This run uses the IHP SG13G2 PDK with a modified .lib file. The gates' delay, capacitance and power values were changed, so the results differ from those of the original IHP SG13G2. The other PDK files (.lef, .gds, wire RC) are unchanged.

`src/rtl/de1_soc_st_packet_arbiter.sv`:
```
// rtl/de1_soc_st_packet_arbiter.sv - round-robin Avalon-ST packet arbiter with registered output stage
// Optional stall watchdog: define ST_ARB_WATCHDOG_EN
module de1_soc_st_packet_arbiter #(
  parameter int NUM_INPUTS     = 4,
  parameter int TIMEOUT_CYCLES = 256
) (
  input  logic                    clk,
  input  logic                    reset,
  input  logic [NUM_INPUTS-1:0]   in_valid,
  output logic [NUM_INPUTS-1:0]   in_ready,
  input  logic [8*NUM_INPUTS-1:0] in_data,
  input  logic [NUM_INPUTS-1:0]   in_startofpacket,
  input  logic [NUM_INPUTS-1:0]   in_endofpacket,
  output logic                    out_valid,
  input  logic                    out_ready,
  output logic [7:0]              out_data,
  output logic [7:0]              out_channel,
  output logic                    out_startofpacket,
  output logic                    out_endofpacket,
  output logic [NUM_INPUTS-1:0]   grant,
  output logic                    timeout_err
);

  localparam int IDX_W = $clog2(NUM_INPUTS);

  typedef enum logic {IDLE, PACKET} state_t;

  state_t                state_q, state_d;
  logic [NUM_INPUTS-1:0] grant_q, grant_d;
  logic [IDX_W-1:0]      cur_q, cur_d;
  logic [IDX_W-1:0]      last_q, last_d;
  logic                  out_valid_q, out_valid_d;
  logic [7:0]            out_data_q, out_data_d;
  logic [7:0]            out_channel_q, out_channel_d;
  logic                  out_sop_q, out_sop_d;
  logic                  out_eop_q, out_eop_d;

  logic [IDX_W-1:0]      cand;
  logic [IDX_W-1:0]      pick;
  logic                  found;
  logic                  accept;

`ifdef ST_ARB_WATCHDOG_EN
  localparam int CNT_W = $clog2(TIMEOUT_CYCLES + 1);
  logic [CNT_W-1:0]      stall_cnt_q, stall_cnt_d;
  logic                  timeout_err_q, timeout_err_d;
`else
  logic                  unused_timeout_cfg;
  assign unused_timeout_cfg = (TIMEOUT_CYCLES != 0);
`endif

  // Only the granted source sees ready, and only when the output register can take a beat
  assign in_ready = (!reset && state_q == PACKET && (!out_valid_q || out_ready)) ? grant_q : '0;
  assign accept   = |(in_valid & in_ready);

  // Round-robin search starting just after the source that finished last
  always_comb begin
    found = 1'b0;
    pick  = last_q;
    cand  = '0;
    for (int k = 1; k <= NUM_INPUTS; k++) begin
      cand = IDX_W'((int'(last_q) + k) % NUM_INPUTS);
      if (!found && in_valid[cand]) begin
        found = 1'b1;
        pick  = cand;
      end
    end
  end

  // Next-state: output register load/drain plus IDLE/PACKET sequencing
  always_comb begin
    state_d       = state_q;
    grant_d       = grant_q;
    cur_d         = cur_q;
    last_d        = last_q;
    out_valid_d   = out_valid_q;
    out_data_d    = out_data_q;
    out_channel_d = out_channel_q;
    out_sop_d     = out_sop_q;
    out_eop_d     = out_eop_q;
`ifdef ST_ARB_WATCHDOG_EN
    stall_cnt_d   = stall_cnt_q;
    timeout_err_d = timeout_err_q;
`endif

    if (accept) begin
      out_valid_d   = 1'b1;
      out_data_d    = in_data[{cur_q, 3'b000} +: 8];
      out_channel_d = 8'(cur_q);
      out_sop_d     = in_startofpacket[cur_q];
      out_eop_d     = in_endofpacket[cur_q];
    end else if (out_ready) begin
      out_valid_d   = 1'b0;
    end

    case (state_q)
      IDLE: begin
`ifdef ST_ARB_WATCHDOG_EN
        stall_cnt_d = '0;
`endif
        if (found) begin
          state_d = PACKET;
          cur_d   = pick;
          grant_d = NUM_INPUTS'(1) << pick;
        end
      end
      PACKET: begin
        if (accept) begin
`ifdef ST_ARB_WATCHDOG_EN
          stall_cnt_d = '0;
`endif
          if (in_endofpacket[cur_q]) begin
            state_d = IDLE;
            grant_d = '0;
            last_d  = cur_q;
          end
        end
`ifdef ST_ARB_WATCHDOG_EN
        else if (!in_valid[cur_q]) begin
          // Source went silent mid-packet: give up on it after the stall limit
          if (stall_cnt_q == CNT_W'(TIMEOUT_CYCLES - 1)) begin
            state_d       = IDLE;
            grant_d       = '0;
            last_d        = cur_q;
            timeout_err_d = 1'b1;
            stall_cnt_d   = '0;
          end else begin
            stall_cnt_d   = stall_cnt_q + 1'b1;
          end
        end
`endif
      end
    endcase
  end

  // State and output registers with synchronous reset
  always_ff @(posedge clk) begin
    if (reset) begin
      state_q       <= IDLE;
      grant_q       <= '0;
      cur_q         <= '0;
      last_q        <= IDX_W'(NUM_INPUTS - 1);
      out_valid_q   <= 1'b0;
      out_data_q    <= '0;
      out_channel_q <= '0;
      out_sop_q     <= 1'b0;
      out_eop_q     <= 1'b0;
`ifdef ST_ARB_WATCHDOG_EN
      stall_cnt_q   <= '0;
      timeout_err_q <= 1'b0;
`endif
    end else begin
      state_q       <= state_d;
      grant_q       <= grant_d;
      cur_q         <= cur_d;
      last_q        <= last_d;
      out_valid_q   <= out_valid_d;
      out_data_q    <= out_data_d;
      out_channel_q <= out_channel_d;
      out_sop_q     <= out_sop_d;
      out_eop_q     <= out_eop_d;
`ifdef ST_ARB_WATCHDOG_EN
      stall_cnt_q   <= stall_cnt_d;
      timeout_err_q <= timeout_err_d;
`endif
    end
  end

  assign grant             = grant_q;
  assign out_valid         = out_valid_q;
  assign out_data          = out_data_q;
  assign out_channel       = out_channel_q;
  assign out_startofpacket = out_sop_q;
  assign out_endofpacket   = out_eop_q;
`ifdef ST_ARB_WATCHDOG_EN
  assign timeout_err       = timeout_err_q;
`else
  assign timeout_err       = 1'b0;
`endif

endmodule

```
`config.mk`:
```
export PLATFORM = ihp-sg13g2
export DESIGN_NAME = de1_soc_st_packet_arbiter
export DESIGN_NICKNAME = d
export VERILOG_FILES = /design/src/rtl/de1_soc_st_packet_arbiter.sv
export SDC_FILE = /design/constraint.sdc
export NUM_CORES = 1
export LEC_CHECK = 0
export CORE_MARGIN = 20
export CORE_UTILIZATION = 35
export DETAILED_ROUTE_END_ITERATION = 10
export DONT_BUFFER_PORTS = 1
export GPL_TIMING_DRIVEN = 0
export LIB_FILES = /design/modified/sg13g2_stdcell_typ_1p20V_25C.lib
export PLACE_DENSITY = 0.54
export SLEW_MARGIN = 10
export SYNTH_ARGS = -nofsm -noshare
export SYNTH_HDL_FRONTEND = slang
export SYNTH_SLANG_ARGS = --single-unit
```
`constraint.sdc`:
```
create_clock -name clk -period 2.75 [get_ports clk]
set_input_delay 0.55 -clock clk [delete_from_list [all_inputs] [get_ports clk]]
set_output_delay 0.55 -clock clk [all_outputs]
set_load 0.01 [all_outputs]
```
`ihp-sg13g2_excerpts/config.mk`:
```
# From ihp-sg13g2/config.mk (excerpt)
# A value set with ?= is a default, which the design's own settings replace.
export DONT_USE_CELLS += \
sg13g2_lgcp_1 \
sg13g2_sighold \
sg13g2_slgcp_1 \
sg13g2_dfrbp_2
export MIN_ROUTING_LAYER    ?= Metal2
export MAX_ROUTING_LAYER    ?= Metal5
```
`ihp-sg13g2_excerpts/tech.lef`:
```
# From ihp-sg13g2/lef/sg13g2_tech.lef (excerpt)
LAYER Metal1
  TYPE ROUTING ;
  DIRECTION HORIZONTAL ;
  PITCH 0.42 ;
  WIDTH 0.16 ;
END Metal1
LAYER Metal2
  TYPE ROUTING ;
  DIRECTION VERTICAL ;
  PITCH 0.48 ;
  WIDTH 0.20 ;
END Metal2
LAYER Metal3
  TYPE ROUTING ;
  DIRECTION HORIZONTAL ;
  PITCH 0.42 ;
  WIDTH 0.20 ;
END Metal3
LAYER Metal4
  TYPE ROUTING ;
  DIRECTION VERTICAL ;
  PITCH 0.48 ;
  WIDTH 0.20 ;
END Metal4
LAYER Metal5
  TYPE ROUTING ;
  DIRECTION HORIZONTAL ;
  PITCH 0.42 ;
  WIDTH 0.20 ;
END Metal5
# From ihp-sg13g2/lef/sg13g2_stdcell.lef (excerpt)
SITE CoreSite
  CLASS CORE ;
  SIZE 0.48 BY 3.78 ;
END CoreSite
```
`ihp-sg13g2_excerpts/setRC.tcl`:
```
# From ihp-sg13g2/setRC.tcl (excerpt)
# kohm/um and pF/um, for estimates until the routed wires are extracted.
set_layer_rc -layer Metal2 -resistance 2.53519E-03 -capacitance 1.69121E-04
set_layer_rc -layer Metal3 -resistance 1.54329E-03 -capacitance 1.82832E-04
set_layer_rc -layer Metal4 -resistance 6.31424E-04 -capacitance 1.66454E-04
set_layer_rc -layer Metal5 -resistance 6.84051E-04 -capacitance 8.57431E-05
set_wire_rc -signal -resistance 2.07259E-03 -capacitance 1.73072E-04
set_wire_rc -clock -resistance 2.48603E-03 -capacitance 1.44812E-04
```
`ihp-sg13g2_excerpts/modified/cells.lib`:
```
/* modified .lib (not the original values) */
/* An excerpt, not the whole library; the values are the modified ones that the flow read. It holds,
   for a selection of cell families, the type with the most instances after synthesis of the first
   run. It also covers part of the worst setup path after layout of the first run. Delay tables are
   given for some arcs of that path, cut to the rows and columns near its slews and loads. Further
   tables are examples, with their first few index points only. Everything else is left out. */
/* /design/modified/sg13g2_stdcell_typ_1p20V_25C.lib (modified) */
library (sg13g2_stdcell_typ_1p20V_25C) {
  delay_model : table_lookup;
  capacitive_load_unit (1,pf);
  leakage_power_unit : "1pW";
  time_unit : "1ns";
  voltage_unit : "1V";
  nom_voltage : 1.2;
  power_lut_template (POWER_7x7ds1) {
    variable_1 : input_transition_time;
    variable_2 : total_output_net_capacitance;
  }
  lu_table_template (TIMING_DELAY_7x7ds1) {
    variable_1 : input_net_transition;
    variable_2 : total_output_net_capacitance;
  }
  power_lut_template (passive_POWER_7x1ds1) {
    variable_1 : input_transition_time;
  }
  cell (sg13g2_a21oi_1) {
    area : 9.072;
    cell_leakage_power : 54.949;
    pin (Y) {
      direction : "output";
      function : "!((A1*A2)+B1)";
      max_capacitance : 0.3;
      timing () {
        related_pin : "A1";
        timing_sense : negative_unate;
        timing_type : combinational;
        cell_rise (TIMING_DELAY_7x7ds1) {
          index_1 ("0.0186, 0.0966");
          index_2 ("0.001, 0.0234, 0.039");
          values ( \
            "0.0389355, 0.148323, 0.223051", \
            "0.0602977, 0.175264, 0.250344" \
          );
        }
      }
      internal_power () {
        related_pin : "B1";
        rise_power (POWER_7x7ds1) {
          index_1 ("0.0186, 0.0966");
          index_2 ("0.001, 0.0234");
          values ( \
            "0.00211659, 0.00253889", \
            "0.00206049, 0.00230401" \
          );
        }
      }
    }
    pin (A1) {
      direction : "input";
      capacitance : 0.00298378;
    }
    pin (A2) {
      direction : "input";
      capacitance : 0.003019;
    }
    pin (B1) {
      direction : "input";
      capacitance : 0.00284951;
    }
  }
  cell (sg13g2_and2_1) {
    area : 9.072;
    cell_leakage_power : 105.96;
    pin (X) {
      direction : "output";
      function : "(A*B)";
      max_capacitance : 0.3;
      timing () {
        related_pin : "B";
        timing_sense : positive_unate;
        timing_type : combinational;
        cell_rise (TIMING_DELAY_7x7ds1) {
          index_1 ("0.0186, 0.0966, 0.174, 0.3294");
          index_2 ("0.001, 0.0234");
          values ( \
            "0.0793681, 0.156472", \
            "0.113996, 0.191984", \
            "0.137603, 0.216933", \
            "0.171656, 0.253812" \
          );
        }
      }
    }
    pin (A) {
      direction : "input";
      capacitance : 0.00200862;
    }
    pin (B) {
      direction : "input";
      capacitance : 0.00200353;
    }
  }
  cell (sg13g2_buf_1) {
    area : 7.2576;
    cell_leakage_power : 46.3331;
    pin (X) {
      direction : "output";
      function : "A";
      max_capacitance : 0.3;
      timing () {
        related_pin : "A";
        timing_sense : positive_unate;
        timing_type : combinational;
        cell_rise (TIMING_DELAY_7x7ds1) {
          index_1 ("0.0186, 0.0966, 0.174");
          index_2 ("0.001, 0.0234, 0.039");
          values ( \
            "0.0427428, 0.0991709, 0.136646", \
            "0.0713579, 0.128336, 0.165872", \
            "0.0892577, 0.14687, 0.184335" \
          );
        }
        cell_fall (TIMING_DELAY_7x7ds1) {
          index_1 ("0.0186, 0.0966");
          index_2 ("0.001, 0.0234, 0.039");
          values ( \
            "0.0453205, 0.0927863, 0.122786", \
            "0.0735139, 0.122237, 0.152293" \
          );
        }
      }
    }
    pin (A) {
      direction : "input";
      capacitance : 0.00239919;
    }
  }
  cell (sg13g2_buf_4) {
    area : 14.5152;
    pin (X) {
      direction : "output";
      function : "A";
      max_capacitance : 1.2;
      timing () {
        related_pin : "A";
        timing_sense : positive_unate;
        timing_type : combinational;
        cell_rise (TIMING_DELAY_7x7ds1) {
          index_1 ("0.0186, 0.0966, 0.174");
          index_2 ("0.001, 0.0936");
          values ( \
            "0.0609419, 0.125966", \
            "0.0968033, 0.162844", \
            "0.122179, 0.190347" \
          );
        }
      }
    }
    pin (A) {
      direction : "input";
      capacitance : 0.00392428;
    }
  }
  cell (sg13g2_buf_8) {
    area : 23.5872;
    pin (X) {
      direction : "output";
      function : "A";
      max_capacitance : 2.4;
      timing () {
        related_pin : "A";
        timing_sense : positive_unate;
        timing_type : combinational;
        cell_fall (TIMING_DELAY_7x7ds1) {
          index_1 ("0.0186, 0.0966");
          index_2 ("0.001, 0.1872");
          values ( \
            "0.0542151, 0.110582", \
            "0.0861703, 0.143578" \
          );
        }
      }
    }
    pin (A) {
      direction : "input";
      capacitance : 0.00907973;
    }
  }
  cell (sg13g2_dfrbpq_1) {
    area : 48.9888;
    cell_leakage_power : 260.363;
    pin (Q) {
      direction : "output";
      function : "IQ";
      max_capacitance : 0.3;
      timing () {
        related_pin : "CLK";
        timing_sense : non_unate;
        timing_type : rising_edge;
        cell_rise (TIMING_DELAY_7x7ds1) {
          index_1 ("0.0186, 0.0966");
          index_2 ("0.001, 0.0234");
          values ( \
            "0.164128, 0.232634", \
            "0.203577, 0.272687" \
          );
        }
      }
    }
    pin (CLK) {
      direction : "input";
      capacitance : 0.00282507;
      internal_power () {
        rise_power (passive_POWER_7x1ds1) {
          index_1 ("0.0186, 0.0966, 0.174");
          values ( \
            "0.0118201, 0.0114067, 0.011435" \
          );
        }
      }
    }
    pin (D) {
      direction : "input";
      capacitance : 0.00144801;
    }
    pin (RESET_B) {
      direction : "input";
      capacitance : 0.00518839;
    }
    ff (IQ,IQN) {
      clear : "RESET_B'";
      clocked_on : "CLK";
      next_state : "D";
    }
  }
  cell (sg13g2_mux4_1) {
    area : 38.1024;
    cell_leakage_power : 199.939;
    pin (X) {
      direction : "output";
      function : "(A0*(!S0*!S1))+(A1*(S0*!S1))+(A2*(!S0*S1))+(A3*(S0*S1))";
      max_capacitance : 0.3;
      timing () {
        related_pin : "A0";
        timing_sense : positive_unate;
        timing_type : combinational;
        cell_rise (TIMING_DELAY_7x7ds1) {
          index_1 ("0.0186, 0.0966");
          index_2 ("0.001, 0.0234, 0.039");
          values ( \
            "0.120994, 0.191114, 0.230685", \
            "0.149992, 0.220231, 0.259817" \
          );
        }
      }
      internal_power () {
        related_pin : "S1";
        rise_power (POWER_7x7ds1) {
          index_1 ("0.0186, 0.0966");
          index_2 ("0.001, 0.0234");
          values ( \
            "0.00565172, 0.00587911", \
            "0.0058747, 0.00615013" \
          );
        }
      }
    }
    pin (A0) {
      direction : "input";
      capacitance : 0.00264328;
    }
    pin (A1) {
      direction : "input";
      capacitance : 0.00262175;
    }
    pin (A2) {
      direction : "input";
      capacitance : 0.002642;
    }
    pin (A3) {
      direction : "input";
      capacitance : 0.00270067;
    }
    pin (S0) {
      direction : "input";
      capacitance : 0.00783634;
    }
    pin (S1) {
      direction : "input";
      capacitance : 0.00476715;
    }
  }
  cell (sg13g2_nand2_1) {
    area : 7.2576;
    cell_leakage_power : 41.4353;
    pin (Y) {
      direction : "output";
      function : "!(A*B)";
      max_capacitance : 0.3;
      timing () {
        related_pin : "A";
        timing_sense : negative_unate;
        timing_type : combinational;
        cell_rise (TIMING_DELAY_7x7ds1) {
          index_1 ("0.0186, 0.0966, 0.174");
          index_2 ("0.001, 0.0234");
          values ( \
            "0.0184016, 0.0703568", \
            "0.0354015, 0.104906", \
            "0.0438852, 0.132279" \
          );
        }
      }
    }
    pin (A) {
      direction : "input";
      capacitance : 0.0031168;
    }
    pin (B) {
      direction : "input";
      capacitance : 0.00321637;
    }
  }
  cell (sg13g2_nor2b_1) {
    area : 9.072;
    cell_leakage_power : 112.022;
    pin (Y) {
      direction : "output";
      function : "!(A+!B_N)";
      max_capacitance : 0.3;
    }
    pin (A) {
      direction : "input";
      capacitance : 0.00248496;
    }
    pin (B_N) {
      direction : "input";
      capacitance : 0.00192604;
    }
  }
  cell (sg13g2_nor2b_2) {
    area : 12.7008;
    pin (Y) {
      direction : "output";
      function : "!(A+!B_N)";
      max_capacitance : 0.6;
      timing () {
        related_pin : "A";
        timing_sense : negative_unate;
        timing_type : combinational;
        cell_rise (TIMING_DELAY_7x7ds1) {
          index_1 ("0.0186, 0.0966");
          index_2 ("0.001, 0.0468");
          values ( \
            "0.0248847, 0.135204", \
            "0.0415573, 0.163817" \
          );
        }
      }
    }
    pin (A) {
      direction : "input";
      capacitance : 0.0048209;
    }
    pin (B_N) {
      direction : "input";
      capacitance : 0.0022784;
    }
  }
  cell (sg13g2_o21ai_1) {
    area : 9.072;
    cell_leakage_power : 75.984;
    pin (Y) {
      direction : "output";
      function : "!((A1+A2)*B1)";
      max_capacitance : 0.3;
      timing () {
        related_pin : "A1";
        timing_sense : negative_unate;
        timing_type : combinational;
        cell_rise (TIMING_DELAY_7x7ds1) {
          index_1 ("0.0186, 0.0966, 0.174");
          index_2 ("0.001, 0.0234, 0.039");
          values ( \
            "0.100262, 0.33544, 0.496476", \
            "0.143022, 0.384048, 0.545508", \
            "0.170826, 0.425647, 0.587699" \
          );
        }
      }
    }
    pin (A1) {
      direction : "input";
      capacitance : 0.00367499;
    }
    pin (A2) {
      direction : "input";
      capacitance : 0.00364125;
    }
    pin (B1) {
      direction : "input";
      capacitance : 0.0034985;
    }
  }
  cell (sg13g2_or2_1) {
    area : 9.072;
    cell_leakage_power : 64.3412;
    pin (X) {
      direction : "output";
      function : "(A+B)";
      max_capacitance : 0.3;
      timing () {
        related_pin : "A";
        timing_sense : positive_unate;
        timing_type : combinational;
        cell_rise (TIMING_DELAY_7x7ds1) {
          index_1 ("0.0186, 0.0966");
          index_2 ("0.001, 0.0234");
          values ( \
            "0.0484754, 0.105213", \
            "0.0804361, 0.137624" \
          );
        }
      }
    }
    pin (A) {
      direction : "input";
      capacitance : 0.00271563;
    }
    pin (B) {
      direction : "input";
      capacitance : 0.00252683;
    }
  }
  cell (sg13g2_tiehi) {
    area : 7.2576;
    cell_leakage_power : 24.3878;
    pin (L_HI) {
      direction : "output";
      function : "1";
    }
  }
}
```
Results with the modified .lib:
# [Yosys cells after proc, flatten, opt, wreduce, memory -nomap -nowiden]
# Index checks and enable logic that the tools add are counted.
# W data, S select, Z words.
[word_totals] reg_bits=22 latchBits=0 ram_bits=0 mem_bits_ro=0 inputBits=47 output_inout_bits=28 wordCells=72 n_memories=0
[op_classes] n_addsub=4 n_mul=0 n_div=0 magnitude_cmp=5 n_eq_ne=3 n_shift=2 mux=31 bitwise_logic=2 reduce_logical=16
[op_table] operator="$shiftx A32 B6 Y8" n=1
[op_table] operator="$mux W4" n=4
[op_table] operator="$lt A2 B3 Y1 const B" n=5
[op_table] operator="$mux W1" n=15
[op_table] operator="$bmux W1 S2" n=6
[op_table] operator="$mux W2" n=4
[op_table] operator="$pmux W4 S2" n=1
[op_table] operator="$reduce_and A3 Y1" n=2
[op_table] operator="$logic_and A1 B1 Y1" n=5
[op_table] operator="$logic_not A1 Y1" n=5
[op_table] operator="$add A2 B1 Y2 const B" n=2
[op_table] operator="$add A2 B2 Y2 const B" n=2
[op_table] operator="$and A4 B4 Y4" n=1
[op_table] operator="$ne A2 B1 Y1 const B" n=2
[op_table] operator="$reduce_or A4 Y1" n=1
[op_table] operator="$shl A1 B2 Y4 const A" n=1
[op_table] operator="$ne A2 B2 Y1 const B" n=1
[op_table] operator="$pmux W1 S2" n=1
[op_table] operator="$reduce_and A2 Y1" n=1
[op_table] operator="$reduce_bool A2 Y1" n=1
[op_table] operator="$logic_or A1 B1 Y1" n=1
[op_table] operator="$not A1 Y1" n=1

# [Logic depth before layout (Yosys ltp)]
# Gate-level depths: netlist of the first run.
[depth] ltp_word=16 depth_mapped=8 mapped_depth_nobuf=5

# [Least setup slack after synthesis of the first run]
# No wires, ideal clock.
[synth_path] path_kind="input to output" start="in reset" end="out in_ready[0]" arrival_time_ns=1.068 required_ns=2.200 slack_ns=1.132 path_stages=6 n_path_buf=3 path_cell_list="buf_8 -> nor2b_2 -> and2_1 -> buf_4 -> buf_1 -> and2_1"
[synth_via] elab_chain_cells=4
[synth_lines] element="from (decl)" line_no="8" source="input logic reset,"
[synth_lines] element="$logic_not A1 Y1" line_no="53" source="assign in_ready = (!reset && state_q == PACKET && (!out_valid_q || out_ready)) ? grant_q : '0;"
[synth_lines] element="$logic_and A1 B1 Y1 (2 in a row)" line_no="53"
[synth_lines] element="$mux W4" line_no="53"
[synth_lines] element="to (decl)" line_no="10" source="output logic [NUM_INPUTS-1:0] in_ready,"
# No other way between the ends.

# [Final worst setup path of the first run]
[layout_path] start="in reset" end="out in_ready[2]"
# The elaborated chain is that of the path after synthesis.

# [The excerpt's cells in the synthesized netlist of the first run]
[synth_cells_by_type] cell="dfrbpq_1" n=22 total_area_um2=1077.8
[synth_cells_by_type] cell="nand2_1" n=15 total_area_um2=108.9
[synth_cells_by_type] cell="a21oi_1" n=14 total_area_um2=127.0
[synth_cells_by_type] cell="buf_1" n=13 total_area_um2=94.3
[synth_cells_by_type] cell="mux4_1" n=10 total_area_um2=381.0
[synth_cells_by_type] cell="nor2b_1" n=7 total_area_um2=63.5
[synth_cells_by_type] cell="and2_1" n=6 total_area_um2=54.4
[synth_cells_by_type] cell="o21ai_1" n=5 total_area_um2=45.4
[synth_cells_by_type] cell="buf_4" n=2 total_area_um2=29.0
[synth_cells_by_type] cell="nor2b_2" n=2 total_area_um2=25.4
[synth_cells_by_type] cell="or2_1" n=2 total_area_um2=18.1
[synth_cells_by_type] cell="buf_8" n=1 total_area_um2=23.6
[synth_cells_by_type] cell="tiehi" n=1 total_area_um2=7.3
[synth_cells_by_type] cell="types not in the excerpt (12)" n=41 total_area_um2=455.3
[synth_cells_by_type] cell="all cells" n=141 total_area_um2=2511.1

# [Worst setup path after layout of the first run, arc by arc]
# Extracted parasitics: loads include the wires, and delays are computed at the effective capacitance, not at the whole load.
[layout_launch] path_kind="input to output" port_arrival_ns=0.5500
[layout_path_arcs] cell="buf_8" arc="A to X" edges="fall to fall" input_wire_delay_ns=0.0001 input_transition_ns=0.0002 load_pF=0.0088 arc_delay_ns=0.0490
[layout_path_arcs] cell="buf_1" arc="A to X" edges="fall to fall" input_wire_delay_ns=0.0000 input_transition_ns=0.0157 load_pF=0.0312 arc_delay_ns=0.1065
[layout_path_arcs] cell="nor2b_2" arc="A to Y" edges="fall to rise" input_wire_delay_ns=0.0003 input_transition_ns=0.0879 load_pF=0.0026 arc_delay_ns=0.0440
[layout_path_arcs] cell="and2_1" arc="B to X" edges="rise to rise" input_wire_delay_ns=0.0000 input_transition_ns=0.0345 load_pF=0.0052 arc_delay_ns=0.1010
[layout_path_arcs] cell="buf_4" arc="A to X" edges="rise to rise" input_wire_delay_ns=0.0000 input_transition_ns=0.0388 load_pF=0.0362 arc_delay_ns=0.0947
[layout_path_arcs] cell="buf_1" arc="A to X" edges="rise to rise" input_wire_delay_ns=0.0004 input_transition_ns=0.0442 load_pF=0.0128 arc_delay_ns=0.0819
[layout_path_arcs] cell="buf_1" arc="A to X" edges="rise to rise" input_wire_delay_ns=0.0000 input_transition_ns=0.0520 load_pF=0.0345 arc_delay_ns=0.1380
[layout_path_arcs] cell="and2_1" arc="B to X" edges="rise to rise" input_wire_delay_ns=0.0008 input_transition_ns=0.1257 load_pF=0.0158 arc_delay_ns=0.1745
[layout_path_end] arrival_time_ns=1.3417 required_ns=2.2000 slack_ns=0.8583

Results with the modified .lib:
==> results.yml, run 1 <==
status:
  status: "completed"
placed_design:
  detailedPlace.worstSlack_ns: 0.851
  dp_hpwl_mm: 5.11
  port_buffers: 0
  placed_cell_area_um2: 2770
  place.gp.congestion: 0.605
  dp_cells: 176
route:
  wl_per_cell_um: 33.1
  route.detailed.drc: 0
  num_vias: 1072
  dr.pass1.iters: 4
  ant_nets: 0
  vias_per_cell: 5.86
  wirelength_mm: 6.07
  drt_iter0_markers: 40
logic_synthesis:
  synth-seq-area-share_pct: 42.9
  synthTopCellsByCount: "dfrbpq_1 (22), nand2_1 (15), a21oi_1 (14)"
  synth_top_area_share_pct: 42.9
  netlist_instances: 141
  synth.most_common_cell: "dfrbpq_1"
  syn_area_um2: 2510
  synth_warnings: 1
  synth.area.top_cells: "dfrbpq_1 (43%), mux4_1 (15%), mux2_1 (5.8%)"
  synth_area_leader_cell: "dfrbpq_1"
  yosysUniqueCellTypes: 25
  avgSynthCellArea_um2: 17.8
  ys_seq_elements: 22
  synth_ff_type: "dfrbpq_1"
power_and_ir_drop:
  peakVddDrop_v: 0.00214
  power_leakage_nw: 107
  finalPower_mw: 0.702
  power.density_nw_per_um2: 246
timing:
  setup_viol: 0
  finClkSkew_ns: 0.00444
  hold_violations: 0
  max_slew_margin_pct: 88.7
  setup_slack_ns: 0.858
  layout_min_cycle_time_ns: 1.89
  min_period_over_period_pct: 68.8
  whs_ns: 0.320
  fmax_mhz: 529
  worstMarginPinSlew_ns: 0.284
  drv_slew: 0
  finalSetupTns_ns: 0
  rsz0062_at_grt: "no"
  drv_fanout: 0
finish:
  nNetsFinal: 230
  drive_above_1_share_pct: 7.65
  diodes: 0
  fin_cells: 183
  fillers: 432
  final_util_pct: 42.6
  finish.instance_area_um2: 2860
  area_delta_synth_final_pct: 13.7
worst_setup_path:
  endpoint_kind: "output port"
  rr_worst_depth: 8
  cp.required_ns: 2.20
  arrival_ns: 1.34
  worstPathMaxFanout: 8
  startpoint_type: "input port"
  crit_type: "input port to output port"
global_routing:
  grt_pass1_wl_mm: 8.76
  antenna_found_initial: 0
  grt_max_degree: 9
  grt_pass1_vias: 1134
  track_usage_pct: 5.35
  overflow: 0
floorplan:
  die_area_um2: 15600
  dieHeight_um: 125
  die_x_um: 125
  start_util_pct: 37.4
  io_pins: 75
  coreArea_um2: 6710
  taps: 0
  rows: 21
cts:
  path_clk_slew_ns: 0.04
  cts_resized: 0
  clk_latency_ns: 0.17
  cts-root-buf: "buf_4"
  postCtsSetupBuffers: 0
  numCtsBuffers: 5
  htreeDepth: 2
  cts_hold_buffers: 0
  cts_num_sinks: 22
  cts_tree: "done"
  cts_buffer_depth: 2
hold_path:
  whs_path_depth: 2
  hold_class: "register to register"
flow_run:
  max-cap-violations: 0
area by class of cell:
class / count / area [µm²] / area share, %
multi-input cells: 100 / 1260 / 44.2
flip-flops and latches: 22 / 1080 / 37.7
tie cells: 29 / 210 / 7.37
plain buffers: 17 / 156 / 5.46
clock buffers: 7 / 90.7 / 3.18
repair buffers: 8 / 58.1 / 2.03
placed cells by master (no fill, tap or decap), types with 5 or more instances in the layout:
cell,instances
nor2_1,5
nand3_1,12
o21ai_1,5
mux4_1,10
nor2b_1,7
dfrbpq_1,22
tiehi,22
nor4_1,5
mux2_1,8
and2_1,6
tielo,7
buf_1,21
a21oi_1,14
nand2_1,15
buf_4,7
path summary, 6_finish.rpt:
kind | startpoint | to | slack, ns
worst max-delay path | reset | in_ready[2] | 0.86
worst min-delay path | out_startofpacket | out_startofpacket | 0.32
worst max register to register | state_q | out_data[6] | 1.61
worst min register to register | out_startofpacket | out_startofpacket | 0.32
cell families after synthesis:
| kind of cell | after synthesis | synth area share (%) |
|---|---|---|
| AND/OR/NAND/NOR | 60 | 21.1 |
| AO/OA/AOI/OAI | 22 | 8.23 |
| flip-flops | 22 | 42.9 |
| multiplexers | 18 | 21.0 |
| buffers and inverters | 17 | 6.21 |
| other | 2 | 0.578 |
metal layers:
metal   up-vias  track usage [%]  wire length, µm
Metal5        -                0                0
Metal4        0                0                9
Metal3        5             8.67             2840
Metal2      486             13.3             3220
Metal1      581                -                -
worst max-delay path, stage by stage:
cell	delay [ns]
buf_8	0.05
buf_1	0.11
nor2b_2	0.04
and2_1	0.10
buf_4	0.09
buf_1	0.08
buf_1	0.14
and2_1	0.17
where the power goes:
group / internal (mW) / total (mW) / switching [mW]
Clock: 0.0624 / 0.139 / 0.0760
Sequential: 0.471 / 0.479 / 0.00764
Combinational: 0.0426 / 0.0846 / 0.0420
state kept, by name, indices dropped and copies added, names as in the netlist:
name and count:
out_data 8, grant 4, cur_q 2, last_q 2, out_channel 2, out_endofpacket 1, out_startofpacket 1, out_valid 1
state_q 1
Power figures use the tool's default switching activity.
==> run 2, diff against run 1 <==
- PLACE_DENSITY: 0.54 -> 0.56
- clock period: 2.75 -> 1.7 ns (I/O delays scaled with it)
Results with the modified .lib:
==> run 2 against run 1 <==
  * Clock skew about the same
  * Largest power group unchanged
  * Die area unchanged
  * Worst setup slack got worse by 0.63 ns
  * Count of clock-buffer cells in the layout unchanged
==> results.yml, run 2 (synthesis results as in run 1) <==
status:
  status: "completed"
route:
  vias_per_cell: 5.93
  dr.pass1.iters: 4
  route.detailed.drc: 0
  wl_metal2_mm: 3.30
  wl_metal3_mm: 2.54
  ant_nets: 0
  metal4RoutedLength_um: 77
  wirelength_mm: 5.91
  num_vias: 1085
  drt_iter0_markers: 77
  wl_per_cell_um: 32.3
worst_setup_path:
  slowest_delay_ns: 0.17
  path_delay_family: "buffers and inverters"
  arrival_ns: 1.13
  r2r_end: "out_channel[1]"
  cp.required_ns: 1.36
  endpoint: "in_ready[0]"
  path_buf_inv: 5
  reg2reg_slack_ns: 0.55
  rr_worst_depth: 8
  crit_path_start: "reset"
  cp.depth: 8
  r2r-start: "state_q"
  crit_type: "input port to output port"
  worstPathMaxFanout: 8
  startpoint_type: "input port"
  crit_top_cell: "buf_1"
  endpoint_kind: "output port"
  slowest_stage: "and2_1"
  cp_cell_sequence: "buf_8 -> buf_1 -> nor2b_2 -> and2_1 -> buf_4 -> buf_1 -> buf_1 -> and2_1"
global_routing:
  grt_pass1_vias: 1152
  overflow: 0
  antenna_found_initial: 0
  grt_pass1_wl_mm: 8.69
  grt_max_degree: 9
  track_usage_pct: 5.30
cts:
  path_clk_slew_ns: 0.03
  postCtsSetupBuffers: 0
  htreeDepth: 2
  cts_resized: 0
  cts-root-buf: "buf_4"
  clk_latency_ns: 0.16
  cts_hold_buffers: 0
  cts_num_sinks: 22
  cts_buffer_depth: 2
  cts_tree: "done"
  numCtsBuffers: 5
hold_path:
  hold_class: "input port to register"
power_and_ir_drop:
  peakVddDrop_v: 0.00159
  finalPower_mw: 1.13
  power_leakage_nw: 107
  power.density_nw_per_um2: 395
timing:
  whs_ns: 0.320
  finClkSkew_ns: 0.00459
  layout_min_cycle_time_ns: 1.47
  drv_slew: 0
  finalSetupTns_ns: 0
  worstMarginPinSlew_ns: 0.261
  drv_fanout: 0
  max_slew_margin_pct: 89.6
  hold_violations: 0
  min_period_over_period_pct: 86.5
  setup_viol: 0
  fmax_mhz: 680
  rsz0062_at_grt: "no"
floorplan:
  dieHeight_um: 125
  start_util_pct: 37.4
  io_pins: 75
  die_x_um: 125
  die_area_um2: 15600
  taps: 0
  coreArea_um2: 6710
  rows: 21
finish:
  most-common-layout-cells: "dfrbpq_1 (22), tiehi (22), buf_1 (21)"
  drive_above_1_share_pct: 7.65
  seq_area_um2: 1080
  multi_input_area_um2: 1260
  nNetsFinal: 230
  diodes: 0
  fillers: 426
  area_delta_synth_final_pct: 13.7
  largest_register_ffs: 8
placed_design:
  place.gp.congestion: 0.583
  port_buffers: 0
  dp_hpwl_mm: 5.10
flow_run:
  max-cap-violations: 0
[run 2: layer usage]
layer	track usage [%]	part of all wire, %	vias to the layer above
Metal4	0	1.3	0
Metal3	8.08	43	19
Metal5	0	0	-
Metal1	-	-	584
Metal2	13.8	56	482
[run 2: layout make-up]
type	count	area share, %
buffer	17	5.46
clock buffer	7	3.18
multi-input combinational	100	44.2
sequential	22	37.7
tie	29	7.37
timing repair buffer	8	2.03
[run 2: metrics by stage]
| stage | cell area [µm²] | util (%) | setup WS, ns | cells |
|---|---|---|---|---|
| after detailed placement | 2770 | 41.2 | 0.216 | 176 |
| after CTS | 2860 | 42.6 | 0.210 | 183 |
| after global placement | 2710 | 40.4 | 0.390 | 168 |
| after global routing | 2860 | 42.6 | 0.130 | 183 |
| after floorplan | 2710 | - | 0.502 | 168 |
| final | 2860 | 42.6 | 0.230 | 183 |
[run 2: how the worst min path moves through the flow]
stage                      start                end  slack (ns)  cells after the start
2_1_floorplan        out_data[1]        out_data[1]        0.30                      2
3_3_place_gp   out_startofpacket  out_startofpacket        0.32                      2
3_5_place_dp         out_data[4]        out_data[4]        0.32                      2
4_1_cts                out_ready          out_valid        0.32                      2
5_1_grt                out_ready          out_valid        0.32                      2
6_report               out_ready          out_valid        0.32                      2
[run 2: worst register-to-register path: stages, from the launching register on]
cell	delay, ns
dfrbpq_1	0.27
nor2b_2	0.11
and2_1	0.10
buf_4	0.09
nand2_1	0.09
buf_1	0.10
buf_1	0.14
nand2_1	0.06
a21oi_1	0.06
[run 2: power by group]
group	internal, mW	switching [mW]	total [mW]
sequential	0.763	0.0121	0.775
clock	0.101	0.116	0.217
combinational	0.0688	0.0664	0.135
total	0.933	0.194	1.13
==> run 3, diff against run 2 <==
- CORE_ASPECT_RATIO: unset -> 0.7
- RECOVER_POWER: unset -> 25
Results with the modified .lib:
==> run 3 against run 2 <==
  * Die area increased by 0.69%
  * Sequential cell count unchanged
  * Worst hold slack got worse by 0.017 ns
  * Non-clock buffer count unchanged
  * Largest power group unchanged
  * Core utilization decreased by 0.95 points
  * Sequential share of layout area unchanged
  * Sequential power about the same
  * Register-to-register slack about the same
==> results.yml, run 3 (synthesis results as in run 1) <==
floorplan:
  coreArea_um2: 6860
  taps: 0
  die_x_um: 141
  io_pins: 75
  start_util_pct: 36.6
  dieHeight_um: 111
  rows: 18
  die_area_um2: 15700
cts:
  cts_hold_buffers: 0
  cts_resized: 0
  cts_tree: "done"
  postCtsSetupBuffers: 0
  cts_buffer_depth: 2
  path_clk_slew_ns: 0.04
  cts-root-buf: "buf_4"
  htreeDepth: 2
  cts_num_sinks: 22
  numCtsBuffers: 5
  clk_latency_ns: 0.16
timing:
  fmax_mhz: 660
  min_period_over_period_pct: 89.1
  finalSetupTns_ns: 0
  finClkSkew_ns: 0.00277
  worstMarginPinSlew_ns: 0.285
  drv_fanout: 0
  setup_viol: 0
  whs_ns: 0.303
  max_slew_margin_pct: 88.6
  drv_slew: 0
  hold_violations: 0
  layout_min_cycle_time_ns: 1.51
  rsz0062_at_grt: "no"
route:
  vias_per_cell: 6.08
  route.detailed.drc: 0
  num_vias: 1113
  ant_nets: 0
  wl_per_cell_um: 33.6
  wirelength_mm: 6.15
  dr.pass1.iters: 4
  drt_iter0_markers: 80
power_and_ir_drop:
  power_leakage_nw: 112
  power.density_nw_per_um2: 395
  peakVddDrop_v: 0.00234
worst_setup_path:
  arrival_ns: 1.17
  crit_type: "register to output port"
  startpoint_type: "register"
  endpoint_kind: "output port"
  cp.required_ns: 1.36
  rr_worst_depth: 7
  worstPathMaxFanout: 8
finish:
  diodes: 0
  nNetsFinal: 230
  drive_above_1_share_pct: 7.65
  largest_register_ffs: 8
  most-common-layout-cells: "dfrbpq_1 (22), tiehi (22), buf_1 (21)"
  fin_cells: 183
  finish.instance_area_um2: 2860
  area_delta_synth_final_pct: 13.7
placed_design:
  port_buffers: 0
  dp_hpwl_mm: 5.31
  dp_cells: 176
  place.gp.congestion: 0.553
  placed_cell_area_um2: 2770
global_routing:
  overflow: 0
  grt_pass1_vias: 1170
  track_usage_pct: 5.54
  antenna_found_initial: 0
  grt_pass1_wl_mm: 9.01
  grt_max_degree: 9
flow_run:
  max-cap-violations: 0
status:
  status: "completed"
hold_path:
  hold_class: "input port to register"
  whs_path_depth: 2
[run 3: cell counts in the layout (fill, tap and decap cells not counted)]
No cell type changed its count.
[run 3: worst paths after layout]
| kind | slack [ns] | endpoint | startpoint |
|---|---|---|---|
| worst max-delay path | 0.19 | in_ready[1] | state_q |
| worst min-delay path | 0.30 | out_valid | out_ready |
| worst max register to register | 0.54 | out_startofpacket | state_q |
| worst min register to register | 0.32 | out_channel[1] | out_channel[1] |
[run 3: layer usage]
| metal | GRT usage, % | wire length (µm) | vias up |
|---|---|---|---|
| Metal1 | - | - | 581 |
| Metal3 | 8.39 | 2640 | 24 |
| Metal2 | 14.5 | 3420 | 508 |
| Metal5 | 0 | 0 | - |
| Metal4 | 0 | 88 | 0 |
[run 3: power breakdown]
group / internal, mW / switching, mW / total, mW
clock network: 0.101 / 0.117 / 0.218
logic: 0.0689 / 0.0669 / 0.136
registers: 0.763 / 0.0122 / 0.775
[run 3: worst max-delay path, cell delays in order, from the launching register on]
cell and delay [ns]:
dfrbpq_1 0.27, nor2b_2 0.11, and2_1 0.10, buf_4 0.09, buf_1 0.09, buf_1 0.17, and2_1 0.18
[run 3: cell type report]
type / instances / area [µm²]
plain buffers: 17 / 156
flip-flops and latches: 22 / 1080
clock buffers: 7 / 90.7
fillers: 430 / 4000
multi-input cells: 100 / 1260
repair buffers: 8 / 58.1
tie cells: 29 / 210
[run 3: stage by stage]
stage | total power [mW] | utilization, % | setup slack, ns
5_1_grt | 1.17 | 41.6 | 0.0546
4_1_cts | 1.14 | 41.6 | 0.145
2_1_floorplan | 0.890 | - | 0.502
3_3_place_gp | 0.910 | 39.5 | 0.369
3_5_place_dp | 0.917 | 40.3 | 0.163
6_report | 1.13 | 41.6 | 0.185
